This run uses the IHP SG13G2 PDK with a modified .lib file. The gates' delay, capacitance and power values were changed, so the results differ from those of the original IHP SG13G2. The other PDK files (.lef, .gds, wire RC) are unchanged.

File: src/rtl/rn_fc_pkg.sv
// rn_fc_pkg: shared types, default widths and the requantisation helper for the FC sequencer.
//   fc_state_t  : sequencer states
//   ACC_W       : default signed accumulator width
//   OUT_SHIFT   : default arithmetic right shift applied before saturation
//   fc_requant  : (acc + bias) >>> shift, optional ReLU, saturate to int8
package rn_fc_pkg;

    localparam int ACC_W     = 24;
    localparam int OUT_SHIFT = 7;

    typedef enum logic [3:0] {
        IDLE, LOAD, LWAIT, FETCH, DRAIN, WRITE, NEXT, NWAIT, FIN
    } fc_state_t;

    // acc arrives sign-extended to 32 bits; one extra bit keeps the bias add exact
    function automatic logic signed [7:0] fc_requant(
        input logic signed [31:0] acc,
        input logic signed [7:0]  bias,
        input logic               relu,
        input int                 shift = OUT_SHIFT
    );
        logic signed [32:0] s;
        s = $signed({acc[31], acc}) + $signed({{25{bias[7]}}, bias});
        s = s >>> shift;
        if (relu && s < 33'sd0)
            return 8'sh00;
        if (s > 33'sd127)
            return 8'sh7f;
        if (s < -33'sd128)
            return 8'sh80;
        return s[7:0];
    endfunction

endpackage

File: src/rtl/rn_fc_acc.sv
// rn_fc_acc: partial-sum accumulator, MAC return counter and int8 requant stage.
//   clk, rst      : clock, synchronous active-low reset
//   clr           : zero accumulator and return count (start of a neuron)
//   en            : accept mac_valid this cycle
//   mac_valid     : partial sum returning from the MAC
//   mac_sum       : signed partial sum
//   bias, relu    : neuron bias and ReLU enable for the requant stage
//   ret_cnt       : number of partial sums accumulated since clr
//   result        : requantised int8 of acc + bias
module rn_fc_acc import rn_fc_pkg::*; #(
    parameter int ACC_W     = rn_fc_pkg::ACC_W,
    parameter int OUT_SHIFT = rn_fc_pkg::OUT_SHIFT
) (
    input  logic                    clk,
    input  logic                    rst,
    input  logic                    clr,
    input  logic                    en,
    input  logic                    mac_valid,
    input  logic signed [ACC_W-1:0] mac_sum,
    input  logic signed [7:0]       bias,
    input  logic                    relu,
    output logic [15:0]             ret_cnt,
    output logic [7:0]              result
);

    logic signed [ACC_W-1:0] acc;

    // accumulator wraps modulo 2^ACC_W by construction
    always_ff @(posedge clk) begin
        if (!rst) begin
            acc     <= '0;
            ret_cnt <= '0;
        end else if (clr) begin
            acc     <= '0;
            ret_cnt <= '0;
        end else if (en && mac_valid) begin
            acc     <= acc + mac_sum;
            ret_cnt <= ret_cnt + 16'd1;
        end
    end

    assign result = fc_requant(32'(acc), bias, relu, OUT_SHIFT);

endmodule

File: src/rtl/rn_fc_ctrl.sv
// rn_fc_ctrl: fully-connected stage sequencer.
//   start/busy/done                 : inference handshake with the top-level FSM
//   cant_neurons, iters_per_neuron,
//   modulo, last, of_offset,
//   struct_ready, bias_FC           : layer/neuron description from the struct
//   next_layer, next_neuron,
//   get_weight                      : struct control pulses/strobe
//   mac_en, mac_mask, in_addr       : kernel chunk issue to the MAC
//   mac_valid, mac_sum              : MAC partial-sum return
//   of_we, of_addr, of_data         : output feature buffer write port
module rn_fc_ctrl import rn_fc_pkg::*; #(
    parameter int INPUTS_MAC = 6,
    parameter int ACC_W      = rn_fc_pkg::ACC_W,
    parameter int OUT_SHIFT  = rn_fc_pkg::OUT_SHIFT
) (
    input  logic                    clk,
    input  logic                    rst,
    input  logic                    start,
    output logic                    busy,
    output logic                    done,
    input  logic [7:0]              cant_neurons,
    input  logic [15:0]             iters_per_neuron,
    input  logic [7:0]              modulo,
    input  logic [7:0]              last,
    input  logic [15:0]             of_offset,
    input  logic                    struct_ready,
    input  logic signed [7:0]       bias_FC,
    output logic                    next_layer,
    output logic                    next_neuron,
    output logic                    get_weight,
    output logic                    mac_en,
    output logic [INPUTS_MAC-1:0]   mac_mask,
    output logic [15:0]             in_addr,
    input  logic                    mac_valid,
    input  logic signed [ACC_W-1:0] mac_sum,
    output logic                    of_we,
    output logic [15:0]             of_addr,
    output logic [7:0]              of_data
);

    fc_state_t             state, state_n;
    logic                  waited;
    logic                  clr;
    logic                  last_chunk;
    logic [7:0]            neuron_idx;
    logic [15:0]           chunk_idx;
    logic [15:0]           ret_cnt;
    logic [7:0]            result;
    logic [INPUTS_MAC-1:0] mask_n;

    rn_fc_acc #(.ACC_W(ACC_W), .OUT_SHIFT(OUT_SHIFT)) u_acc (
        .clk       (clk),
        .rst       (rst),
        .clr       (clr),
        .en        (state == FETCH || state == DRAIN),
        .mac_valid (mac_valid),
        .mac_sum   (mac_sum),
        .bias      (bias_FC),
        .relu      (last == 8'd0),
        .ret_cnt   (ret_cnt),
        .result    (result)
    );

    assign last_chunk = chunk_idx == iters_per_neuron - 16'd1;
    // a nonzero modulo trims only the final chunk; modulo >= lane count means all lanes
    assign mask_n     = (last_chunk && modulo != 8'd0 && 32'(modulo) < INPUTS_MAC)
                        ? ~({INPUTS_MAC{1'b1}} << modulo) : '1;
    assign busy       = state != IDLE;
    assign of_addr    = of_we ? of_offset + 16'(neuron_idx) : '0;
    assign of_data    = of_we ? result : '0;

    always_comb begin
        state_n     = state;
        next_layer  = 1'b0;
        next_neuron = 1'b0;
        get_weight  = 1'b0;
        of_we       = 1'b0;
        done        = 1'b0;
        clr         = 1'b0;
        case (state)
            IDLE:  state_n = start ? LOAD : IDLE;
            LOAD: begin
                next_layer = 1'b1;
                state_n    = LWAIT;
            end
            // struct_ready may still reflect the previous request in the first wait cycle
            LWAIT, NWAIT: if (waited && struct_ready) begin
                clr     = 1'b1;
                state_n = (state == LWAIT && cant_neurons == 8'd0)
                          ? (last != 8'd0 ? FIN : LOAD)
                          : (iters_per_neuron == 16'd0 ? WRITE : FETCH);
            end
            FETCH: begin
                get_weight = 1'b1;
                state_n    = last_chunk ? DRAIN : FETCH;
            end
            DRAIN: state_n = ret_cnt == iters_per_neuron ? WRITE : DRAIN;
            WRITE: begin
                of_we   = 1'b1;
                state_n = NEXT;
            end
            NEXT: if (neuron_idx + 8'd1 == cant_neurons) begin
                state_n = last != 8'd0 ? FIN : LOAD;
            end else begin
                next_neuron = 1'b1;
                state_n     = NWAIT;
            end
            FIN: begin
                done    = 1'b1;
                state_n = IDLE;
            end
            default: state_n = IDLE;
        endcase
    end

    always_ff @(posedge clk) begin
        if (!rst) begin
            state      <= IDLE;
            waited     <= 1'b0;
            neuron_idx <= '0;
            chunk_idx  <= '0;
            mac_en     <= 1'b0;
            in_addr    <= '0;
            mac_mask   <= '0;
        end else begin
            state      <= state_n;
            waited     <= state == LWAIT || state == NWAIT;
            mac_en     <= get_weight;
            in_addr    <= get_weight ? 16'(chunk_idx * INPUTS_MAC) : '0;
            mac_mask   <= get_weight ? mask_n : '0;
            chunk_idx  <= clr ? '0 : get_weight ? chunk_idx + 16'd1 : chunk_idx;
            neuron_idx <= (clr && state == LWAIT) ? '0 : state == NEXT ? neuron_idx + 8'd1 : neuron_idx;
        end
    end

endmodule

File: config.mk
export PLATFORM = ihp-sg13g2
export DESIGN_NAME = rn_fc_ctrl
export DESIGN_NICKNAME = d
export VERILOG_FILES = /design/src/rtl/rn_fc_pkg.sv /design/src/rtl/rn_fc_acc.sv /design/src/rtl/rn_fc_ctrl.sv
export SDC_FILE = /design/constraint.sdc
export NUM_CORES = 1
export LEC_CHECK = 0
export BUFFER_PORTS_ARGS = -buffer_cell sg13g2_buf_4
export CAP_MARGIN = 25
export CORE_ASPECT_RATIO = 1.25
export CORE_MARGIN = 20
export CORE_UTILIZATION = 50
export DETAILED_ROUTE_END_ITERATION = 8
export LIB_FILES = /design/modified/sg13g2_stdcell_typ_1p20V_25C.lib
export PLACE_DENSITY = 0.75
export RECOVER_POWER = 100
export SETUP_SLACK_MARGIN = 0.15
export SLEW_MARGIN = 20
export SYNTH_ARGS = -nofsm -noshare
export SYNTH_HDL_FRONTEND = slang
export SYNTH_SLANG_ARGS = --single-unit
File: constraint.sdc
create_clock -name clk -period 2.55 [get_ports clk]
set_clock_uncertainty 0.1 [all_clocks]
set_input_delay 0.1275 -clock clk [delete_from_list [all_inputs] [get_ports clk]]
set_output_delay 0.1275 -clock clk [all_outputs]
set_load 0.005 [all_outputs]
File: ihp-sg13g2_excerpts/config.mk
# Some lines of ihp-sg13g2/config.mk
# A value set with ?= is a default, which the design's own settings replace.
export DONT_USE_CELLS += \
sg13g2_lgcp_1 \
sg13g2_sighold \
sg13g2_slgcp_1 \
sg13g2_dfrbp_2
export IO_PLACER_V ?= Metal2
export IO_PLACER_H ?= Metal3
export MIN_ROUTING_LAYER    ?= Metal2
export MAX_ROUTING_LAYER    ?= Metal5
File: ihp-sg13g2_excerpts/tech.lef
# Some lines of ihp-sg13g2/lef/sg13g2_tech.lef
LAYER Metal1
  TYPE ROUTING ;
  DIRECTION HORIZONTAL ;
  PITCH 0.42 ;
  WIDTH 0.16 ;
END Metal1
LAYER Metal2
  TYPE ROUTING ;
  DIRECTION VERTICAL ;
  PITCH 0.48 ;
  WIDTH 0.20 ;
END Metal2
LAYER Metal3
  TYPE ROUTING ;
  DIRECTION HORIZONTAL ;
  PITCH 0.42 ;
  WIDTH 0.20 ;
END Metal3
LAYER Metal4
  TYPE ROUTING ;
  DIRECTION VERTICAL ;
  PITCH 0.48 ;
  WIDTH 0.20 ;
END Metal4
LAYER Metal5
  TYPE ROUTING ;
  DIRECTION HORIZONTAL ;
  PITCH 0.42 ;
  WIDTH 0.20 ;
END Metal5
# Some lines of ihp-sg13g2/lef/sg13g2_stdcell.lef
SITE CoreSite
  CLASS CORE ;
  SIZE 0.48 BY 3.78 ;
END CoreSite
File: ihp-sg13g2_excerpts/setRC.tcl
# Some lines of ihp-sg13g2/setRC.tcl
# Resistance in kohm and capacitance in pF, per um of wire. Final timing uses extracted values instead.
set_layer_rc -layer Metal2 -resistance 2.53519E-03 -capacitance 1.69121E-04
set_layer_rc -layer Metal3 -resistance 1.54329E-03 -capacitance 1.82832E-04
set_layer_rc -layer Metal4 -resistance 6.31424E-04 -capacitance 1.66454E-04
set_layer_rc -layer Metal5 -resistance 6.84051E-04 -capacitance 8.57431E-05
set_wire_rc -signal -resistance 2.07259E-03 -capacitance 1.73072E-04
set_wire_rc -clock -resistance 2.48603E-03 -capacitance 1.44812E-04
File: ihp-sg13g2_excerpts/modified/cells.lib
/* modified .lib: these are not the original PDK's values */
/* Excerpt of the modified library that the flow read. It holds, for a selection of cell families,
   the type with the most instances after synthesis of run 1. It also covers part of the worst setup
   path after synthesis of run 1. Some of that path's arcs have their delay table, with only the
   index points near the path's slews and loads. Where several tables fit an arc's edges, the
   slowest sets its delay; tables that set no delay on this path are left out. The other tables are
   samples, cut to their first index points. Other cells, attributes and tables are omitted. */
/* /design/modified/sg13g2_stdcell_typ_1p20V_25C.lib (modified) */
library (sg13g2_stdcell_typ_1p20V_25C) {
  delay_model : table_lookup;
  capacitive_load_unit (1,pf);
  leakage_power_unit : "1pW";
  time_unit : "1ns";
  voltage_unit : "1V";
  input_threshold_pct_fall : 50;
  input_threshold_pct_rise : 50;
  nom_voltage : 1.2;
  output_threshold_pct_fall : 50;
  output_threshold_pct_rise : 50;
  slew_lower_threshold_pct_fall : 20;
  slew_lower_threshold_pct_rise : 20;
  slew_upper_threshold_pct_fall : 80;
  slew_upper_threshold_pct_rise : 80;
  power_lut_template (POWER_7x7ds1) {
    variable_1 : input_transition_time;
    variable_2 : total_output_net_capacitance;
  }
  lu_table_template (TIMING_DELAY_7x7ds1) {
    variable_1 : input_net_transition;
    variable_2 : total_output_net_capacitance;
  }
  power_lut_template (passive_POWER_7x1ds1) {
    variable_1 : input_transition_time;
  }
  cell (sg13g2_a21oi_1) {
    area : 9.072;
    cell_leakage_power : 81.2787;
    pin (Y) {
      direction : "output";
      function : "!((A1*A2)+B1)";
    }
    pin (A1) {
      direction : "input";
      capacitance : 0.00443046;
    }
    pin (A2) {
      direction : "input";
      capacitance : 0.00448275;
    }
    pin (B1) {
      direction : "input";
      capacitance : 0.00423109;
    }
  }
  cell (sg13g2_a22oi_1) {
    area : 10.8486;
    pin (Y) {
      direction : "output";
      function : "!((A1*A2)+(B1*B2))";
      timing () {
        related_pin : "A1";
        timing_sense : negative_unate;
        timing_type : combinational;
        when : "(A2 * B1)";
        cell_fall (TIMING_DELAY_7x7ds1) {
          index_1 ("0.0966, 0.174");
          index_2 ("0.001, 0.0234");
          values ( \
            "0.0852165, 0.203514", \
            "0.108043, 0.245413" \
          );
        }
      }
    }
    pin (A1) {
      direction : "input";
      capacitance : 0.00456231;
    }
    pin (A2) {
      direction : "input";
      capacitance : 0.00455066;
    }
    pin (B1) {
      direction : "input";
      capacitance : 0.00446567;
    }
    pin (B2) {
      direction : "input";
      capacitance : 0.00443262;
    }
  }
  cell (sg13g2_and2_1) {
    area : 9.072;
    cell_leakage_power : 140.362;
    pin (X) {
      direction : "output";
      function : "(A*B)";
      timing () {
        related_pin : "A";
        timing_sense : positive_unate;
        timing_type : combinational;
        cell_rise (TIMING_DELAY_7x7ds1) {
          index_1 ("0.0186, 0.0966");
          index_2 ("0.001, 0.0234, 0.039");
          values ( \
            "0.052375, 0.106715, 0.14124", \
            "0.0778049, 0.132914, 0.167379" \
          );
        }
      }
    }
    pin (A) {
      direction : "input";
      capacitance : 0.00274596;
    }
    pin (B) {
      direction : "input";
      capacitance : 0.00273901;
    }
  }
  cell (sg13g2_buf_1) {
    area : 7.2576;
    cell_leakage_power : 100.388;
    pin (X) {
      direction : "output";
      function : "A";
    }
    pin (A) {
      direction : "input";
      capacitance : 0.00276134;
    }
  }
  cell (sg13g2_buf_2) {
    area : 9.072;
    pin (X) {
      direction : "output";
      function : "A";
      timing () {
        related_pin : "A";
        timing_sense : positive_unate;
        timing_type : combinational;
        cell_rise (TIMING_DELAY_7x7ds1) {
          index_1 ("0.0186, 0.0966, 0.174");
          index_2 ("0.001, 0.0468");
          values ( \
            "0.0431726, 0.0971755", \
            "0.0720015, 0.126837", \
            "0.0906544, 0.14663" \
          );
        }
      }
    }
    pin (A) {
      direction : "input";
      capacitance : 0.0031955;
    }
  }
  cell (sg13g2_dfrbpq_1) {
    area : 48.9888;
    cell_leakage_power : 597.304;
    pin (Q) {
      direction : "output";
      function : "IQ";
      timing () {
        related_pin : "CLK";
        timing_sense : non_unate;
        timing_type : rising_edge;
        cell_rise (TIMING_DELAY_7x7ds1) {
          index_1 ("0.0186, 0.0966");
          index_2 ("0.001, 0.0234");
          values ( \
            "0.167254, 0.237065", \
            "0.207455, 0.277881" \
          );
        }
      }
    }
    pin (CLK) {
      direction : "input";
      capacitance : 0.00360058;
      internal_power () {
        rise_power (passive_POWER_7x1ds1) {
          index_1 ("0.0186, 0.0966, 0.174");
          values ( \
            "0.0122619, 0.0118332, 0.0118625" \
          );
        }
      }
    }
    pin (D) {
      direction : "input";
      capacitance : 0.00184551;
    }
    pin (RESET_B) {
      direction : "input";
      capacitance : 0.00661266;
    }
    ff (IQ,IQN) {
      clear : "RESET_B'";
      clocked_on : "CLK";
      next_state : "D";
    }
  }
  cell (sg13g2_inv_1) {
    area : 5.4432;
    cell_leakage_power : 82.5342;
    pin (Y) {
      direction : "output";
      function : "!(A)";
      timing () {
        related_pin : "A";
        timing_sense : negative_unate;
        timing_type : combinational;
        cell_rise (TIMING_DELAY_7x7ds1) {
          index_1 ("0.0186, 0.0966");
          index_2 ("0.001, 0.0234");
          values ( \
            "0.0273511, 0.112913", \
            "0.0529784, 0.169414" \
          );
        }
      }
    }
    pin (A) {
      direction : "input";
      capacitance : 0.00318287;
    }
  }
  cell (sg13g2_mux2_1) {
    area : 18.144;
    cell_leakage_power : 320.241;
    pin (X) {
      direction : "output";
      function : "(!S*A0)+(S*A1)";
      timing () {
        related_pin : "S";
        timing_sense : negative_unate;
        timing_type : combinational;
        when : "(A0 * !A1)";
        cell_fall (TIMING_DELAY_7x7ds1) {
          index_1 ("0.174, 0.3294, 0.6408");
          index_2 ("0.001, 0.0234, 0.039");
          values ( \
            "0.257044, 0.344673, 0.393083", \
            "0.29763, 0.385385, 0.433661", \
            "0.356995, 0.444781, 0.493184" \
          );
        }
      }
    }
    pin (A0) {
      direction : "input";
      capacitance : 0.00322544;
    }
    pin (A1) {
      direction : "input";
      capacitance : 0.00334615;
    }
    pin (S) {
      direction : "input";
      capacitance : 0.00585836;
    }
  }
  cell (sg13g2_nand2_1) {
    area : 7.2576;
    cell_leakage_power : 94.2449;
    pin (Y) {
      direction : "output";
      function : "!(A*B)";
    }
    pin (A) {
      direction : "input";
      capacitance : 0.00415574;
    }
    pin (B) {
      direction : "input";
      capacitance : 0.00428849;
    }
  }
  cell (sg13g2_nand3_1) {
    area : 9.072;
    pin (Y) {
      direction : "output";
      function : "!(A*B*C)";
      timing () {
        related_pin : "B";
        timing_sense : negative_unate;
        timing_type : combinational;
        cell_rise (TIMING_DELAY_7x7ds1) {
          index_1 ("0.0966, 0.174");
          index_2 ("0.001, 0.0234");
          values ( \
            "0.0467785, 0.111867", \
            "0.0591468, 0.140552" \
          );
        }
      }
    }
    pin (A) {
      direction : "input";
      capacitance : 0.00414687;
    }
    pin (B) {
      direction : "input";
      capacitance : 0.00433367;
    }
    pin (C) {
      direction : "input";
      capacitance : 0.00429;
    }
  }
  cell (sg13g2_nor2_1) {
    area : 7.2576;
    cell_leakage_power : 129.361;
    pin (Y) {
      direction : "output";
      function : "!(A+B)";
      internal_power () {
        related_pin : "B";
        rise_power (POWER_7x7ds1) {
          index_1 ("0.0186, 0.0966");
          index_2 ("0.001, 0.0234");
          values ( \
            "0.00173909, 0.00206437", \
            "0.00167415, 0.00186717" \
          );
        }
      }
    }
    pin (A) {
      direction : "input";
      capacitance : 0.00434817;
    }
    pin (B) {
      direction : "input";
      capacitance : 0.00417426;
    }
  }
  cell (sg13g2_nor4_1) {
    area : 10.8864;
    pin (Y) {
      direction : "output";
      function : "!(A+B+C+D)";
      timing () {
        related_pin : "D";
        timing_sense : negative_unate;
        timing_type : combinational;
        cell_rise (TIMING_DELAY_7x7ds1) {
          index_1 ("0.0186, 0.0966");
          index_2 ("0.001, 0.0234, 0.039");
          values ( \
            "0.0613029, 0.292988, 0.450719", \
            "0.0823367, 0.314898, 0.473366" \
          );
        }
      }
    }
    pin (A) {
      direction : "input";
      capacitance : 0.00427105;
    }
    pin (B) {
      direction : "input";
      capacitance : 0.00429429;
    }
    pin (C) {
      direction : "input";
      capacitance : 0.00425043;
    }
    pin (D) {
      direction : "input";
      capacitance : 0.0040506;
    }
  }
  cell (sg13g2_o21ai_1) {
    area : 9.072;
    cell_leakage_power : 182.362;
    pin (Y) {
      direction : "output";
      function : "!((A1+A2)*B1)";
      timing () {
        related_pin : "A1";
        timing_sense : negative_unate;
        timing_type : combinational;
        cell_rise (TIMING_DELAY_7x7ds1) {
          index_1 ("0.0186, 0.0966, 0.174");
          index_2 ("0.001, 0.0234");
          values ( \
            "0.070852, 0.237045", \
            "0.101069, 0.271394", \
            "0.120717, 0.300791" \
          );
        }
      }
    }
    pin (A1) {
      direction : "input";
      capacitance : 0.00488875;
    }
    pin (A2) {
      direction : "input";
      capacitance : 0.00484387;
    }
    pin (B1) {
      direction : "input";
      capacitance : 0.00465396;
    }
  }
  cell (sg13g2_or2_1) {
    area : 9.072;
    cell_leakage_power : 103.406;
    pin (X) {
      direction : "output";
      function : "(A+B)";
      timing () {
        related_pin : "A";
        timing_sense : positive_unate;
        timing_type : combinational;
        cell_fall (TIMING_DELAY_7x7ds1) {
          index_1 ("0.0186, 0.0966, 0.174");
          index_2 ("0.001, 0.0234");
          values ( \
            "0.108492, 0.18413", \
            "0.142843, 0.219443", \
            "0.166836, 0.245405" \
          );
        }
      }
    }
    pin (A) {
      direction : "input";
      capacitance : 0.00350563;
    }
    pin (B) {
      direction : "input";
      capacitance : 0.00326191;
    }
  }
  cell (sg13g2_tiehi) {
    area : 7.2576;
    cell_leakage_power : 63.8727;
    pin (L_HI) {
      direction : "output";
      function : "1";
    }
  }
  cell (sg13g2_xnor2_1) {
    area : 14.5152;
    cell_leakage_power : 151.918;
    pin (Y) {
      direction : "output";
      function : "!(A^B)";
      internal_power () {
        related_pin : "B";
        rise_power (POWER_7x7ds1) {
          index_1 ("0.0186, 0.0966");
          index_2 ("0.001, 0.0234");
          values ( \
            "0.00684101, 0.00681258", \
            "0.00655102, 0.0066866" \
          );
        }
      }
    }
    pin (A) {
      direction : "input";
      capacitance : 0.00809538;
    }
    pin (B) {
      direction : "input";
      capacitance : 0.00732717;
    }
  }
  cell (sg13g2_xor2_1) {
    area : 14.5152;
    pin (X) {
      direction : "output";
      function : "(A^B)";
      timing () {
        related_pin : "B";
        timing_sense : positive_unate;
        timing_type : combinational;
        when : "!A";
        cell_fall (TIMING_DELAY_7x7ds1) {
          index_1 ("0.0186, 0.0966, 0.174");
          index_2 ("0.001, 0.0234");
          values ( \
            "0.0858224, 0.150389", \
            "0.118909, 0.185006", \
            "0.141439, 0.209199" \
          );
        }
      }
    }
    pin (A) {
      direction : "input";
      capacitance : 0.00827319;
    }
    pin (B) {
      direction : "input";
      capacitance : 0.00739528;
    }
  }
}
The following results are with the modified .lib, not the original.
* Word level (Yosys, flattened, before mapping)
Cells that the tools add are included.
** Word-level totals
- Flip-flop bits (word level) :: 92
- Input port bits :: 93
- Word-level logic and storage cells :: 89
** Cells by class
- $add $sub $neg :: 7
- Multipliers :: 1
- $lt $le $gt $ge :: 4
- Equality and inequality tests :: 12
- Shift operators :: 1
- Muxes and demuxes :: 32
- Bitwise logic cells :: 2
- Reductions and logical operators :: 20
** Operators by type and width (number)
- $mux 8 :: 7
- $add 16x1->16 const B :: 2
- $eq 16x16->1 :: 2
- $pmux 4 s7 :: 1
- $add 24x8->25 :: 1
- $add 24x24->24 :: 1
- $gt 18x8->1 const B :: 1
- $lt 18x1->1 const B :: 1
- $lt 18x8->1 const B :: 1
- $add 16x8->16 :: 1
- $eq 4x3->1 const B :: 4
- $logic_not 16->1 :: 1
- $logic_not 8->1 :: 2
- $mul 16x2->15 const B :: 1
- $mux 1 :: 16
- $mux 16 :: 1
- $mux 4 :: 4
- $reduce_bool 8->1 :: 2
- $sub 16x1->16 const B :: 1
- $add 8x1->8 const B :: 1
- $eq 4x2->1 const B :: 2
- $eq 8x8->1 :: 1
- $lt 8x3->1 const B :: 1
- $shl 6x8->6 const A :: 1
- other kinds (13) :: 23

* Longest topological paths before layout
Gate-level depths: netlist of run 1.
- Depth after elaboration :: 11
- Gate-level depth with buffers :: 15
- Gate-level depth less buffers :: 12

* Modules after synthesis
A second synthesis of run 1 with hierarchy kept.
** Second synthesis, totals
- Cell total of the unflattened synthesis :: 1161
- Area total of the unflattened synthesis :: 14976.9 um^2
** Modules (own cells, without submodules)
- rn_fc_ctrl :: times used 1, cells each 577, area each 7785.2 um^2, seq. area each 2498.4 um^2
- rn_fc_acc :: times used 1, cells each 584, area each 7191.8 um^2, seq. area each 1959.6 um^2

* Worst setup path after synthesis of run 1
No wires, ideal clock.
- Path kind :: register to output
- Start :: reg u_acc.acc[1]
- End :: out of_data[0]
- Arrival :: 2.207 ns
- Data required time :: 2.322 ns
- Path slack :: 0.116 ns
- Stages on the path, launching flop included :: 14
- Buffers on the path :: 1
- Cells stage by stage :: dfrbpq_1 -> a22oi_1 -> o21ai_1 -> nand4_1 -> nand3_1 -> buf_2 -> a21oi_1 -> nor4_2 -> mux2_1 -> xor2_1 -> or2_1 -> nor4_1 -> a21oi_2 -> o21ai_1
** Between the ends
- Word-level cells in the longest chain between the ends :: 9
- Elaborated cells between the ends (all ways) :: 17
** RTL lines
- from (decl) :: line rn_fc_acc.sv:26 : logic signed [ACC_W-1:0] acc;
- from (signal assigned) :: line rn_fc_acc.sv:37 : acc <= acc + mac_sum;
- $add 24x8->25 * :: line rn_fc_pkg.sv:23 : s = $signed({acc[31], acc}) + $signed({{25{bias[7]}}, bias});
- $lt 18x8->1 :: line rn_fc_pkg.sv:29 : if (s < -33'sd128)
- $mux 1 (2 in series) :: line rn_fc_pkg.sv:29
- $mux 1 :: line rn_fc_pkg.sv:27 : if (s > 33'sd127)
- $mux 8 :: line rn_fc_pkg.sv:31 : return s[7:0];
- $mux 8 :: line rn_fc_pkg.sv:29
- $mux 8 * :: line rn_fc_pkg.sv:27
- $mux 8 * :: line rn_fc_ctrl.sv:70 : assign of_data = of_we ? result : '0;
- to (decl) :: line rn_fc_ctrl.sv:38 : output logic [7:0] of_data
Mark *: on every way between the ends. The rest lies on a longest branch, timed or not. The select of a mux whose other input is x is not followed.

* Final worst setup path of run 1
- Start :: reg u_acc.acc[1]
- End :: out of_data[5]
The elaborated chain is that of the path after synthesis.

* Use of the excerpt's cells after synthesis of run 1
** Cells by type
- nor2_1 :: number 179, area of all instances 1299.1 um^2
- xnor2_1 :: number 96, area of all instances 1393.5 um^2
- nand2_1 :: number 95, area of all instances 689.5 um^2
- dfrbpq_1 :: number 91, area of all instances 4458.0 um^2
- xor2_1 :: number 79, area of all instances 1146.7 um^2
- buf_1 :: number 65, area of all instances 471.7 um^2
- o21ai_1 :: number 57, area of all instances 517.1 um^2
- nand3_1 :: number 56, area of all instances 508.0 um^2
- a21oi_1 :: number 53, area of all instances 480.8 um^2
- inv_1 :: number 44, area of all instances 239.5 um^2
- a22oi_1 :: number 23, area of all instances 249.5 um^2
- and2_1 :: number 22, area of all instances 199.6 um^2
- or2_1 :: number 20, area of all instances 181.4 um^2
- nor4_1 :: number 19, area of all instances 206.8 um^2
- mux2_1 :: number 14, area of all instances 254.0 um^2
- buf_2 :: number 8, area of all instances 72.6 um^2
- tiehi :: number 1, area of all instances 7.3 um^2
- other types (19) :: number 186, area of all instances 2171.8 um^2
- total :: number 1108, area of all instances 14547.0 um^2

* Cell delays on the worst setup path before layout of run 1
No wires, ideal clock.
** Start of the path
- Path kind :: register to output
- Launch clock arrival :: 0.0000 ns
** Arc by arc
- dfrbpq_1 :: timing arc CLK to Q, edges rise to rise, slew at the input 0.0000 ns, load capacitance 0.0209 pF, cell delay 0.2196 ns, arrival at the output 0.2196 ns
- a22oi_1 :: timing arc A1 to Y, edges rise to fall, slew at the input 0.1001 ns, load capacitance 0.0078 pF, cell delay 0.1227 ns, arrival at the output 0.3423 ns
- o21ai_1 :: timing arc A2 to Y, edges fall to rise, slew at the input 0.0941 ns, load capacitance 0.0090 pF, cell delay 0.1538 ns, arrival at the output 0.4961 ns
- nand4_1 :: timing arc B to Y, edges rise to fall, slew at the input 0.1390 ns, load capacitance 0.0084 pF, cell delay 0.1394 ns, arrival at the output 0.6355 ns
- nand3_1 :: timing arc B to Y, edges fall to rise, slew at the input 0.1136 ns, load capacitance 0.0032 pF, cell delay 0.0564 ns, arrival at the output 0.6919 ns
- buf_2 :: timing arc A to X, edges rise to rise, slew at the input 0.0402 ns, load capacitance 0.0288 pF, cell delay 0.0840 ns, arrival at the output 0.7759 ns
- a21oi_1 :: timing arc A2 to Y, edges rise to fall, slew at the input 0.0535 ns, load capacitance 0.0127 pF, cell delay 0.1210 ns, arrival at the output 0.8970 ns
- nor4_2 :: timing arc A to Y, edges fall to rise, slew at the input 0.1073 ns, load capacitance 0.0260 pF, cell delay 0.2489 ns, arrival at the output 1.1459 ns
- mux2_1 :: timing arc S to X, edges rise to fall, slew at the input 0.2418 ns, load capacitance 0.0073 pF, cell delay 0.2993 ns, arrival at the output 1.4452 ns
- xor2_1 :: timing arc B to X, edges fall to fall, slew at the input 0.0636 ns, load capacitance 0.0076 pF, cell delay 0.1242 ns, arrival at the output 1.5694 ns
- or2_1 :: timing arc A to X, edges fall to fall, slew at the input 0.0848 ns, load capacitance 0.0039 pF, cell delay 0.1476 ns, arrival at the output 1.7171 ns
- nor4_1 :: timing arc D to Y, edges fall to rise, slew at the input 0.0376 ns, load capacitance 0.0091 pF, cell delay 0.1500 ns, arrival at the output 1.8671 ns
- a21oi_2 :: timing arc A2 to Y, edges rise to fall, slew at the input 0.1841 ns, load capacitance 0.0331 pF, cell delay 0.1952 ns, arrival at the output 2.0623 ns
- o21ai_1 :: timing arc A1 to Y, edges fall to rise, slew at the input 0.1434 ns, load capacitance 0.0050 pF, cell delay 0.1444 ns, arrival at the output 2.2067 ns
** End of the path
- Arrival :: 2.2067 ns
- Data required time :: 2.3225 ns
- Path slack :: 0.1158 ns

The following results are with the modified .lib, not the original.
==> results of run 1 <==
## power groups by stage
stage | combinational [uW] | sequential (uW) | clock (uW)
final | 1570 | 2370 | 1840
after floorplan | 988 | 2330 | 0
after CTS | 1460 | 2370 | 1870
after global routing | 1690 | 2380 | 1930
after global placement | 1340 | 2390 | 0
after detailed placement | 1360 | 2390 | 0
## what timing repair did
| action | in CTS | in global routing |
|---|---|---|
| setup buffers | 58 | 58 |
| endpoints found under the setup margin | 18 | 28 |
| pin swaps | 54 | 51 |
| resized for setup | 25 | 47 |
| endpoints found under the hold margin | 5 | 1 |
| hold buffers | 3 | 1 |
## stage by stage
stage | worst slack (ns) | setup TNS, ns | hold slack (ns) | cells
after floorplan | 0.1610 | 0 | 0.1448 | 1198
final | -0.2757 | -1.826 | 0.03305 | 1496
after global routing | -0.4266 | -2.969 | 0.01429 | 1496
after CTS | -0.09943 | -0.5560 | 0.004984 | 1437
after global placement | 0.06791 | 0 | 0.2257 | 1354
after detailed placement | 0.005840 | 0 | 0.2313 | 1354
## final cells by class
| type | instances | share of cell area |
|---|---|---|
| Multi-Input combinational cell | 885 | 0.4782 |
| Timing Repair Buffer | 361 | 0.2019 |
| Clock buffer | 22 | 0.04110 |
| Tie cell | 92 | 0.03453 |
| Inverter | 45 | 0.01314 |
| Sequential cell | 91 | 0.2311 |
## tightest hold or removal path, delay by kind of cell
| family | cells | cell delay, ns |
|---|---|---|
| compound gates | 1 | 0.07 |
| buf+inv | 1 | 0.05 |
| simple gates | 1 | 0.06 |
## Yosys cell counts, types with 9 or more instances
| library cell | count |
|---|---|
| a22oi_1 | 23 |
| inv_1 | 44 |
| buf_4 | 10 |
| xnor2_1 | 96 |
| mux2_1 | 14 |
| nand3_1 | 56 |
| dfrbpq_1 | 91 |
| nor4_1 | 19 |
| nor2_1 | 179 |
| nand2_1 | 95 |
| buf_1 | 65 |
| nand3b_1 | 9 |
| nand4_1 | 32 |
| a221oi_1 | 13 |
| a21o_1 | 18 |
| or2_1 | 20 |
| a21oi_1 | 53 |
| nand2b_1 | 14 |
| xor2_1 | 79 |
| nor3_1 | 31 |
| o21ai_1 | 57 |
| nor2b_1 | 25 |
| and2_1 | 22 |
## sequential cells by signal, summed over array words and instances, names as in the netlist
register,count
neuron_idx,8
state,4
waited,1
u_acc.acc,24
mac_en,1
chunk_idx,16
in_addr,15
u_acc.ret_cnt,16
mac_mask,6
## logic make-up after synthesis
kind of cell,Yosys count,synth area share
and+or+nand+nor,531,0.3174
xor gates and xnor gates,175,0.1746
AOI/OAI and AO/OA,165,0.1154
buffers and inverters,130,0.06760
DFF,91,0.3065
muxes,14,0.01746
other,2,0.0009978
## how the worst min path moves through the flow
stage | startpoint | slack [ns] | cells past startpoint | end
global placement | rst | 0.23 | 3 | state[2]
detailed placement | rst | 0.23 | 3 | state[2]
finish | modulo[0] | 0.03 | 3 | mac_mask[1]
CTS | modulo[0] | 0.005 | 3 | mac_mask[1]
global route | modulo[0] | 0.01 | 3 | mac_mask[2]
floorplan | rst | 0.14 | 2 | state[2]
## routing by layer
metal	GRT usage	vias up	share of wire
Metal1	-	4462	-
Metal5	0	-	0.00012
Metal2	0.2546	3639	0.55
Metal4	0.007656	2	0.083
Metal3	0.1286	371	0.37
==> impl_metrics.yaml, run 1 <==
floorplan:
  boundaryPins: 146
  core-area_mm2: 0.02818
  die_w_um: 192.6
  fp.dieArea_mm2: 0.04443
  taps: 0
  start_util: 0.5162
  die_h_um: 230.7
  row_count: 49
synthesis:
  yosys-top-cells-area: "dfrbpq_1 (31%), xnor2_1 (9.6%), nor2_1 (8.9%)"
  synth_top_cell_by_area: "dfrbpq_1"
  synth_top_area_share: 0.3065
  netlist_area_mm2: 0.01455
  synth.avg_cell_area_um2: 13.13
  synth-seq-cells: 91
  ys_seq_area_frac: 0.3065
  yosysUniqueCellTypes: 36
  ys.flop_type: "dfrbpq_1"
  synthCells: 1108
  ys_warn_count: 1
status:
  status: "finished with violations"
  violations: "max-fanout violations, negative setup slack"
place:
  hpwl_um: 24990
  place.gp.congestion: 0.5240
  port_buffers: 144
  dpl-instance-area_mm2: 0.01728
worst_setup_path:
  endpoint: "of_data[5]"
  critical_path_buf_inv_count: 6
  regToRegSetupSlack_ns: 0.06
  path_max_fanout: 7
  worst-endpoint-required_ns: 2.32
  r2r_start: "u_acc.acc[1]"
  endpoint_kind: "primary output"
  worstSetupPathType: "reg2out"
  arrival_ns: 2.60
  critPathLaunch: "u_acc.acc[1]"
  timing.rr.end: "u_acc.acc[3]"
  critPathMaxStageDelay_ns: 0.23
  cp_top_family: "compound AO/OA/AOI/OAI gates"
  critPathLaunchType: "flip-flop"
  path_common_cell: "buf_4"
  reg2reg_depth: 34
  worstSetupPathDepth: 18
  cp_cell_sequence: "a22oi_1 -> buf_1 -> o21ai_1 -> nand4_1 -> buf_2 -> nand3_1 -> buf_4 -> a21oi_2 -> nor4_2 -> buf_2 -> mux2_1 -> xnor2_1 -> nand4_1 -> nor4_2 -> a21oi_2 -> buf_4 -> o21ai_1 -> buf_4"
  slowest_stage: "mux2_1"
clocking:
  cts-root-buf: "buf_8"
  cts_tree: "done"
  cts_max_level: 4
  cts.sinks: 91
  clk_latency_ns: 0.25
  clockBufferDepth: 2
  numCtsBuffers: 17
  clkTransAtPathRegs_ns: 0.02
grt:
  gr-total-overflow: 0
  grt_pass1_vias: 7817
  grt_max_degree: 17
  grt_usage: 0.09434
  antenna_found_initial: 0
  grt_pass1_wl_um: 49540
power:
  comb_power_share: 0.272
  p_leak_uw: 0.7126
  vdd.ir_drop.worst_mv: 6.045
  p_total_uw: 5784
  p_sw_frac: 0.2566
  powerDensity_mw_per_mm2: 299.1
  switchingPower_uw: 1484
  p_clk_frac: 0.318
  seqPwrFrac: 0.410
  internal_power_uw: 4299
sta:
  min_period_over_period: 1.108
  drv_fanout: 1
  tightest_slew_ns: 0.3857
  drv_slew: 0
  period_needed_ns: 2.826
  fin_ws_ns: -0.2757
  hold_viol: 0
  relSlewSlack: 0.8462
  fmax_ghz: 0.3539
  rsz0062_at_grt: "true"
  finalSetupViolCount: 7
cells_and_area:
  multi_input_area_mm2: 0.009246
  layout_commonest_cell: "nor2_1"
  fin_util: 0.6861
  seq_area_mm2: 0.004469
  insertedDiodeCount: 0
  drive_above_1_share: 0.1537
  syn_to_final_growth_pct: 32.91
  fin_area_mm2: 0.01934
  fin_nets: 1586
  final.fill_count: 1447
  layout_common_cells: "nor2_1 (171), buf_1 (167), buf_4 (118)"
drt:
  vias_per_cell: 5.664
  wl_um: 33220
  vias: 8474
  avgRoutedWirePerCell_um: 22.20
  dr_wl_metal3_um: 12210
  drc: 0
  wl_metal4_um: 2757
  wl_metal2_um: 18240
  first_pass_iters: 4
  ant_nets: 0
  drt_iter0_markers: 553
worst_hold_path:
  min_path_type: "in2reg"
run:
  drv_cap: 0
Note: power is estimated with default switching activity, not from simulation.
==> run 2: changes to the inputs <==
--- a/config.mk
+++ b/config.mk
@@ -9,10 +9,10 @@
 export CAP_MARGIN = 25
 export CORE_ASPECT_RATIO = 1.25
 export CORE_MARGIN = 20
-export CORE_UTILIZATION = 50
+export CORE_UTILIZATION = 53
 export DETAILED_ROUTE_END_ITERATION = 8
 export LIB_FILES = /design/modified/sg13g2_stdcell_typ_1p20V_25C.lib
-export PLACE_DENSITY = 0.75
+export PLACE_DENSITY = 0.79
 export RECOVER_POWER = 100
 export SETUP_SLACK_MARGIN = 0.15
 export SLEW_MARGIN = 20
The following results are with the modified .lib, not the original.
==> run 2 against run 1 <==
The run still ends with max-fanout violations, negative setup slack unresolved. First-iteration DRC count is 18% lower. Clock power hardly changed. Sequential power barely moved. Cell count decreased by 3.7%. Utilization up 1.4 points. Worst setup slack improved by 0.042 ns. Combinational power shrank 8%. Maximum frequency increased by 1.5%. Via count is 2.5% lower. Design area fell by 2.9%. Critical path type unchanged. Highest routed layer unchanged.
==> impl_metrics.yaml, run 2 (synthesis results as in run 1) <==
drt:
  vias_per_cell: 5.738
  first_pass_iters: 5
  avgRoutedWirePerCell_um: 22.03
  ant_nets: 0
  wl_um: 31730
  vias: 8262
  drt_iter0_markers: 454
  drc: 0
grt:
  grt_pass1_wl_um: 49080
  grt_usage: 0.09861
  antenna_found_initial: 0
  grt_max_degree: 17
  grt_pass1_vias: 7715
  gr-total-overflow: 0
clocking:
  numCtsBuffers: 17
  cts_tree: "done"
  cts-root-buf: "buf_8"
  cts.sinks: 91
  clkTransAtPathRegs_ns: 0.02
  cts_max_level: 4
  clk_latency_ns: 0.25
  clockBufferDepth: 2
floorplan:
  boundaryPins: 146
  fp.dieArea_mm2: 0.04238
  core-area_mm2: 0.02682
  start_util: 0.5423
  row_count: 48
  die_w_um: 188.2
  die_h_um: 225.2
  taps: 0
worst_setup_path:
  timing.rr.end: "u_acc.acc[14]"
  r2r_start: "u_acc.acc[1]"
  endpoint_kind: "primary output"
  reg2reg_depth: 18
  worst-endpoint-required_ns: 2.32
  arrival_ns: 2.56
  worstSetupPathType: "reg2out"
  path_max_fanout: 7
  critPathLaunchType: "flip-flop"
  regToRegSetupSlack_ns: 0.07
sta:
  relSlewSlack: 0.8321
  hold_viol: 0
  drv_fanout: 1
  tightest_slew_ns: 0.4209
  period_needed_ns: 2.784
  rsz0062_at_grt: "true"
  min_period_over_period: 1.092
  fmax_ghz: 0.3592
  fin_ws_ns: -0.2337
  finalSetupViolCount: 7
  timing.hold.ws_ns: 0.02533
  drv_slew: 0
place:
  port_buffers: 144
  place.gp.congestion: 0.5659
  hpwl_um: 25310
cells_and_area:
  layout_common_cells: "nor2_1 (172), buf_1 (137), buf_4 (113)"
  insertedDiodeCount: 0
  fin_util: 0.6997
  drive_above_1_share: 0.1354
  top_register: "u_acc.acc"
  layout_top_registers: "u_acc.acc (24), chunk_idx (16), u_acc.ret_cnt (16)"
  largest_reg_flops: 24
  fin_nets: 1530
  syn_to_final_growth_pct: 29.02
  layout_commonest_cell: "nor2_1"
power:
  vdd.ir_drop.worst_mv: 10.20
  powerDensity_mw_per_mm2: 301.1
  p_leak_uw: 0.6563
status:
  violations: "max-fanout violations, negative setup slack"
  status: "finished with violations"
worst_hold_path:
  min_path_type: "in2reg"
  hold_end: "mac_mask[3]"
  hp-start: "modulo[2]"
  hold_depth: 3
run:
  drv_cap: 0
==> run 2: final cells by class <==
class                   count  area (um^2)
clock buffers              22        794.7
fillers                  1359         8054
inverters                  45        252.2
multi-input cells         885         9217
flip-flops and latches     91         4467
tie cells                  92        667.7
repair buffers            305         3371
==> run 2: metrics by stage <==
stage	setup TNS (ns)	cells	worst slack [ns]	total power [uW]	area, um^2
after floorplan	0	1198	0.1610	3322	15200
after global placement	0	1360	0.03558	3739	17340
final	-1.530	1440	-0.2337	5652	18770
after global routing	-3.692	1440	-0.4136	5854	18770
after CTS	-1.002	1419	-0.1688	5655	18550
after detailed placement	-0.03228	1360	-0.02584	3761	17340
==> run 2: critical path, stage by stage (launching register included) <==
cell and delay, ns:
dfrbpq_1 0.21, a22oi_1 0.12, or3_1 0.21, a22oi_1 0.13, o21ai_1 0.13, buf_2 0.09
a21o_1 0.16, a221oi_1 0.19, buf_2 0.10, buf_4 0.09, nor3_1 0.04, nor3_1 0.11
nand4_1 0.17, nor4_2 0.13, a21oi_2 0.13, buf_8 0.09, o21ai_1 0.11, buf_4 0.10
==> run 2: worst max-delay path by stage <==
stage	start	end	slack (ns)	depth (start not counted)
after detailed placement	u_acc.acc[5]	of_data[4]	-0.03	14
final	u_acc.acc[0]	of_data[4]	-0.23	17
after CTS	u_acc.acc[1]	of_data[4]	-0.17	15
after floorplan	u_acc.acc[1]	of_data[0]	0.16	13
after global routing	u_acc.acc[0]	of_data[4]	-0.41	15
after global placement	u_acc.acc[5]	of_data[4]	0.04	14
==> run 2: layer usage <==
layer / GRT usage / share of wire / vias up / wire [um]
Metal1: - / - / 4356 / -
Metal2: 0.2757 / 0.58 / 3611 / 18270
Metal3: 0.1297 / 0.36 / 291 / 11410
Metal4: 0.007489 / 0.064 / 4 / 2030
Metal5: 0 / 0.00054 / - / 17
==> run 2: timing repair <==
action | in CTS | in global routing
gates cloned | 0 | 0
resized for setup | 22 | 38
hold endpoints to repair | 5 | 0
setup endpoints to repair | 20 | 31
pin swaps | 46 | 53
setup buffers | 33 | 21
hold buffers | 4 | 0
==> run 2: power breakdown <==
part	internal (uW)	switching (uW)
Combinational	608	841
Clock	1310	525
Sequential	2300	76.6
==> run 3: changes to the inputs <==
--- a/config.mk
+++ b/config.mk
@@ -9,11 +9,9 @@
 export CAP_MARGIN = 25
 export CORE_ASPECT_RATIO = 1.25
 export CORE_MARGIN = 20
-export CORE_UTILIZATION = 53
+export CORE_UTILIZATION = 25
 export DETAILED_ROUTE_END_ITERATION = 8
 export LIB_FILES = /design/modified/sg13g2_stdcell_typ_1p20V_25C.lib
-export PLACE_DENSITY = 0.79
-export RECOVER_POWER = 100
 export SETUP_SLACK_MARGIN = 0.15
 export SLEW_MARGIN = 20
 export SYNTH_ARGS = -nofsm -noshare
The following results are with the modified .lib, not the original.
==> run 3 against run 2 <==
The run still ends with max-fanout violations, negative setup slack unresolved. Maximum frequency is 3.2% higher. Wire length is 11% higher. Worst setup slack better by 0.087 ns. Clock power is 3% higher. Via count is 1.1% higher. Non-clock buffer count is 22 higher. Sequential power hardly changed. Register-to-register slack better by 0.14 ns. Combinational power is 3% higher. Critical path type unchanged. Largest cell class unchanged. Highest routed layer unchanged.
==> impl_metrics.yaml, run 3 (synthesis results as in run 1) <==
cells_and_area:
  stdcell_count: 1462
  fin_nets: 1552
  multi_input_area_mm2: 0.009248
  top_register: "u_acc.acc"
  layout_top_registers: "u_acc.acc (24), chunk_idx (16), u_acc.ret_cnt (16)"
  final.fill_count: 3834
  insertedDiodeCount: 0
  drive_above_1_share: 0.1724
  layout_commonest_cell: "nor2_1"
  layout_common_cells: "nor2_1 (174), buf_4 (148), buf_1 (137)"
  seq_area_mm2: 0.004465
  syn_to_final_growth_pct: 30.81
  largest_reg_flops: 24
power:
  powerDensity_mw_per_mm2: 302.3
  vdd.ir_drop.worst_mv: 23.38
  p_leak_uw: 2.696
sta:
  tns_ns: -1.054
  rsz0062_at_grt: "true"
  relSlewSlack: 0.8640
  hold_viol: 0
  fmax_ghz: 0.3709
  min_period_over_period: 1.057
  fin_ws_ns: -0.1465
  drv_fanout: 1
  finalSetupViolCount: 8
  period_needed_ns: 2.696
  drv_slew: 0
  tightest_slew_ns: 0.3409
place:
  port_buffers: 144
  place_inst: 1364
  hpwl_um: 27400
  pre_cts_ws_ns: 0.02110
  place.gp.congestion: 0.5370
floorplan:
  boundaryPins: 146
  die_h_um: 309.7
  fp.dieArea_mm2: 0.07921
  start_util: 0.2551
  row_count: 70
  die_w_um: 255.8
  core-area_mm2: 0.05703
  taps: 0
grt:
  antenna_found_initial: 0
  grt_max_degree: 17
  grt_pass1_vias: 8232
  gr-total-overflow: 0
  grt_usage: 0.05725
  grt_pass1_wl_um: 53640
clocking:
  clkTransAtPathRegs_ns: 0.02
  clockBufferDepth: 2
  cts_max_level: 4
  cts-root-buf: "buf_8"
  cts.sinks: 91
  cts_tree: "done"
  clk_latency_ns: 0.25
  numCtsBuffers: 17
drt:
  avgRoutedWirePerCell_um: 23.99
  drt_iter0_markers: 481
  first_pass_iters: 5
  drc: 0
  wl_um: 35070
  vias: 8353
  ant_nets: 0
  vias_per_cell: 5.713
status:
  status: "finished with violations"
  violations: "max-fanout violations, negative setup slack"
worst_setup_path:
  regToRegSetupSlack_ns: 0.21
  arrival_ns: 2.47
  slowest_stage: "or4_1"
  critPathMaxStageDelay_ns: 0.24
  worst-endpoint-required_ns: 2.32
  worstSetupPathType: "reg2out"
  endpoint_kind: "primary output"
  cp_cell_sequence: "a22oi_1 -> o21ai_1 -> a22oi_1 -> nand3_1 -> buf_2 -> buf_2 -> or4_1 -> a22oi_1 -> o21ai_1 -> a221oi_1 -> or2_1 -> nor4_2 -> buf_1 -> a21oi_2 -> buf_8 -> o21ai_1 -> buf_4"
  path_max_fanout: 7
  critPathLaunchType: "flip-flop"
run:
  drv_cap: 0
worst_hold_path:
  min_path_type: "in2reg"
==> run 3: where the power goes <==
part / switching, uW / internal [uW]
logic: 855 / 642
clock network: 573 / 1310
registers: 79.5 / 2290
total: 1510 / 4240
==> run 3: path summary, 6_finish.rpt <==
path | from | endpoint | cells past startpoint
worst min-delay path | mac_sum[0] | u_acc.acc[0] | 4
worst max-delay path | u_acc.acc[4] | of_data[3] | 17
worst min register to register | u_acc.acc[21] | u_acc.acc[21] | 3
worst max register to register | u_acc.acc[8] | u_acc.acc[23] | 13
==> run 3: area by class of cell <==
| cell class | instances | share of cell area |
|---|---|---|
| sequential | 91 | 0.2346 |
| tie | 92 | 0.03509 |
| inverter | 45 | 0.01316 |
| timing repair buffer | 327 | 0.1894 |
| multi-input combinational | 885 | 0.4860 |
| clock buffer | 22 | 0.04176 |
==> run 3: through the flow <==
stage / util / cell area (um^2) / hold slack, ns / power (uW)
after floorplan: - / 15200 / 0.1448 / 3322
after global placement: 0.3043 / 17350 / 0.2451 / 3749
after detailed placement: 0.3043 / 17350 / 0.2406 / 3771
after CTS: 0.3278 / 18700 / 0.001268 / 5752
after global routing: 0.3337 / 19030 / 0.01318 / 6021
final: 0.3337 / 19030 / 0.03134 / 5753
==> run 3: repair_timing <==
action | 4_1_cts | 5_1_grt
hold endpoints to repair | 2 | 3
setup endpoints to repair | 17 | 27
gates resized for setup | 23 | 44
pin swaps | 41 | 39
setup buffers | 53 | 18
hold buffers | 2 | 3
==> run 3: routing by layer <==
metal | part of all wire | GRT usage | wire (um)
Metal4 | 0.035 | 0.0005950 | 1210
Metal2 | 0.55 | 0.1494 | 19360
Metal5 | 0.00026 | 0 | 9
Metal3 | 0.41 | 0.08551 | 14490
==> run 3: worst max-delay path: cells and delay by family (launching register included) <==
family,cells,cell delay (ns)
AOI/OAI and AO/OA,8,1.07
and+or+nand+nor,4,0.53
buffers and inverters,5,0.40
DFF,1,0.23
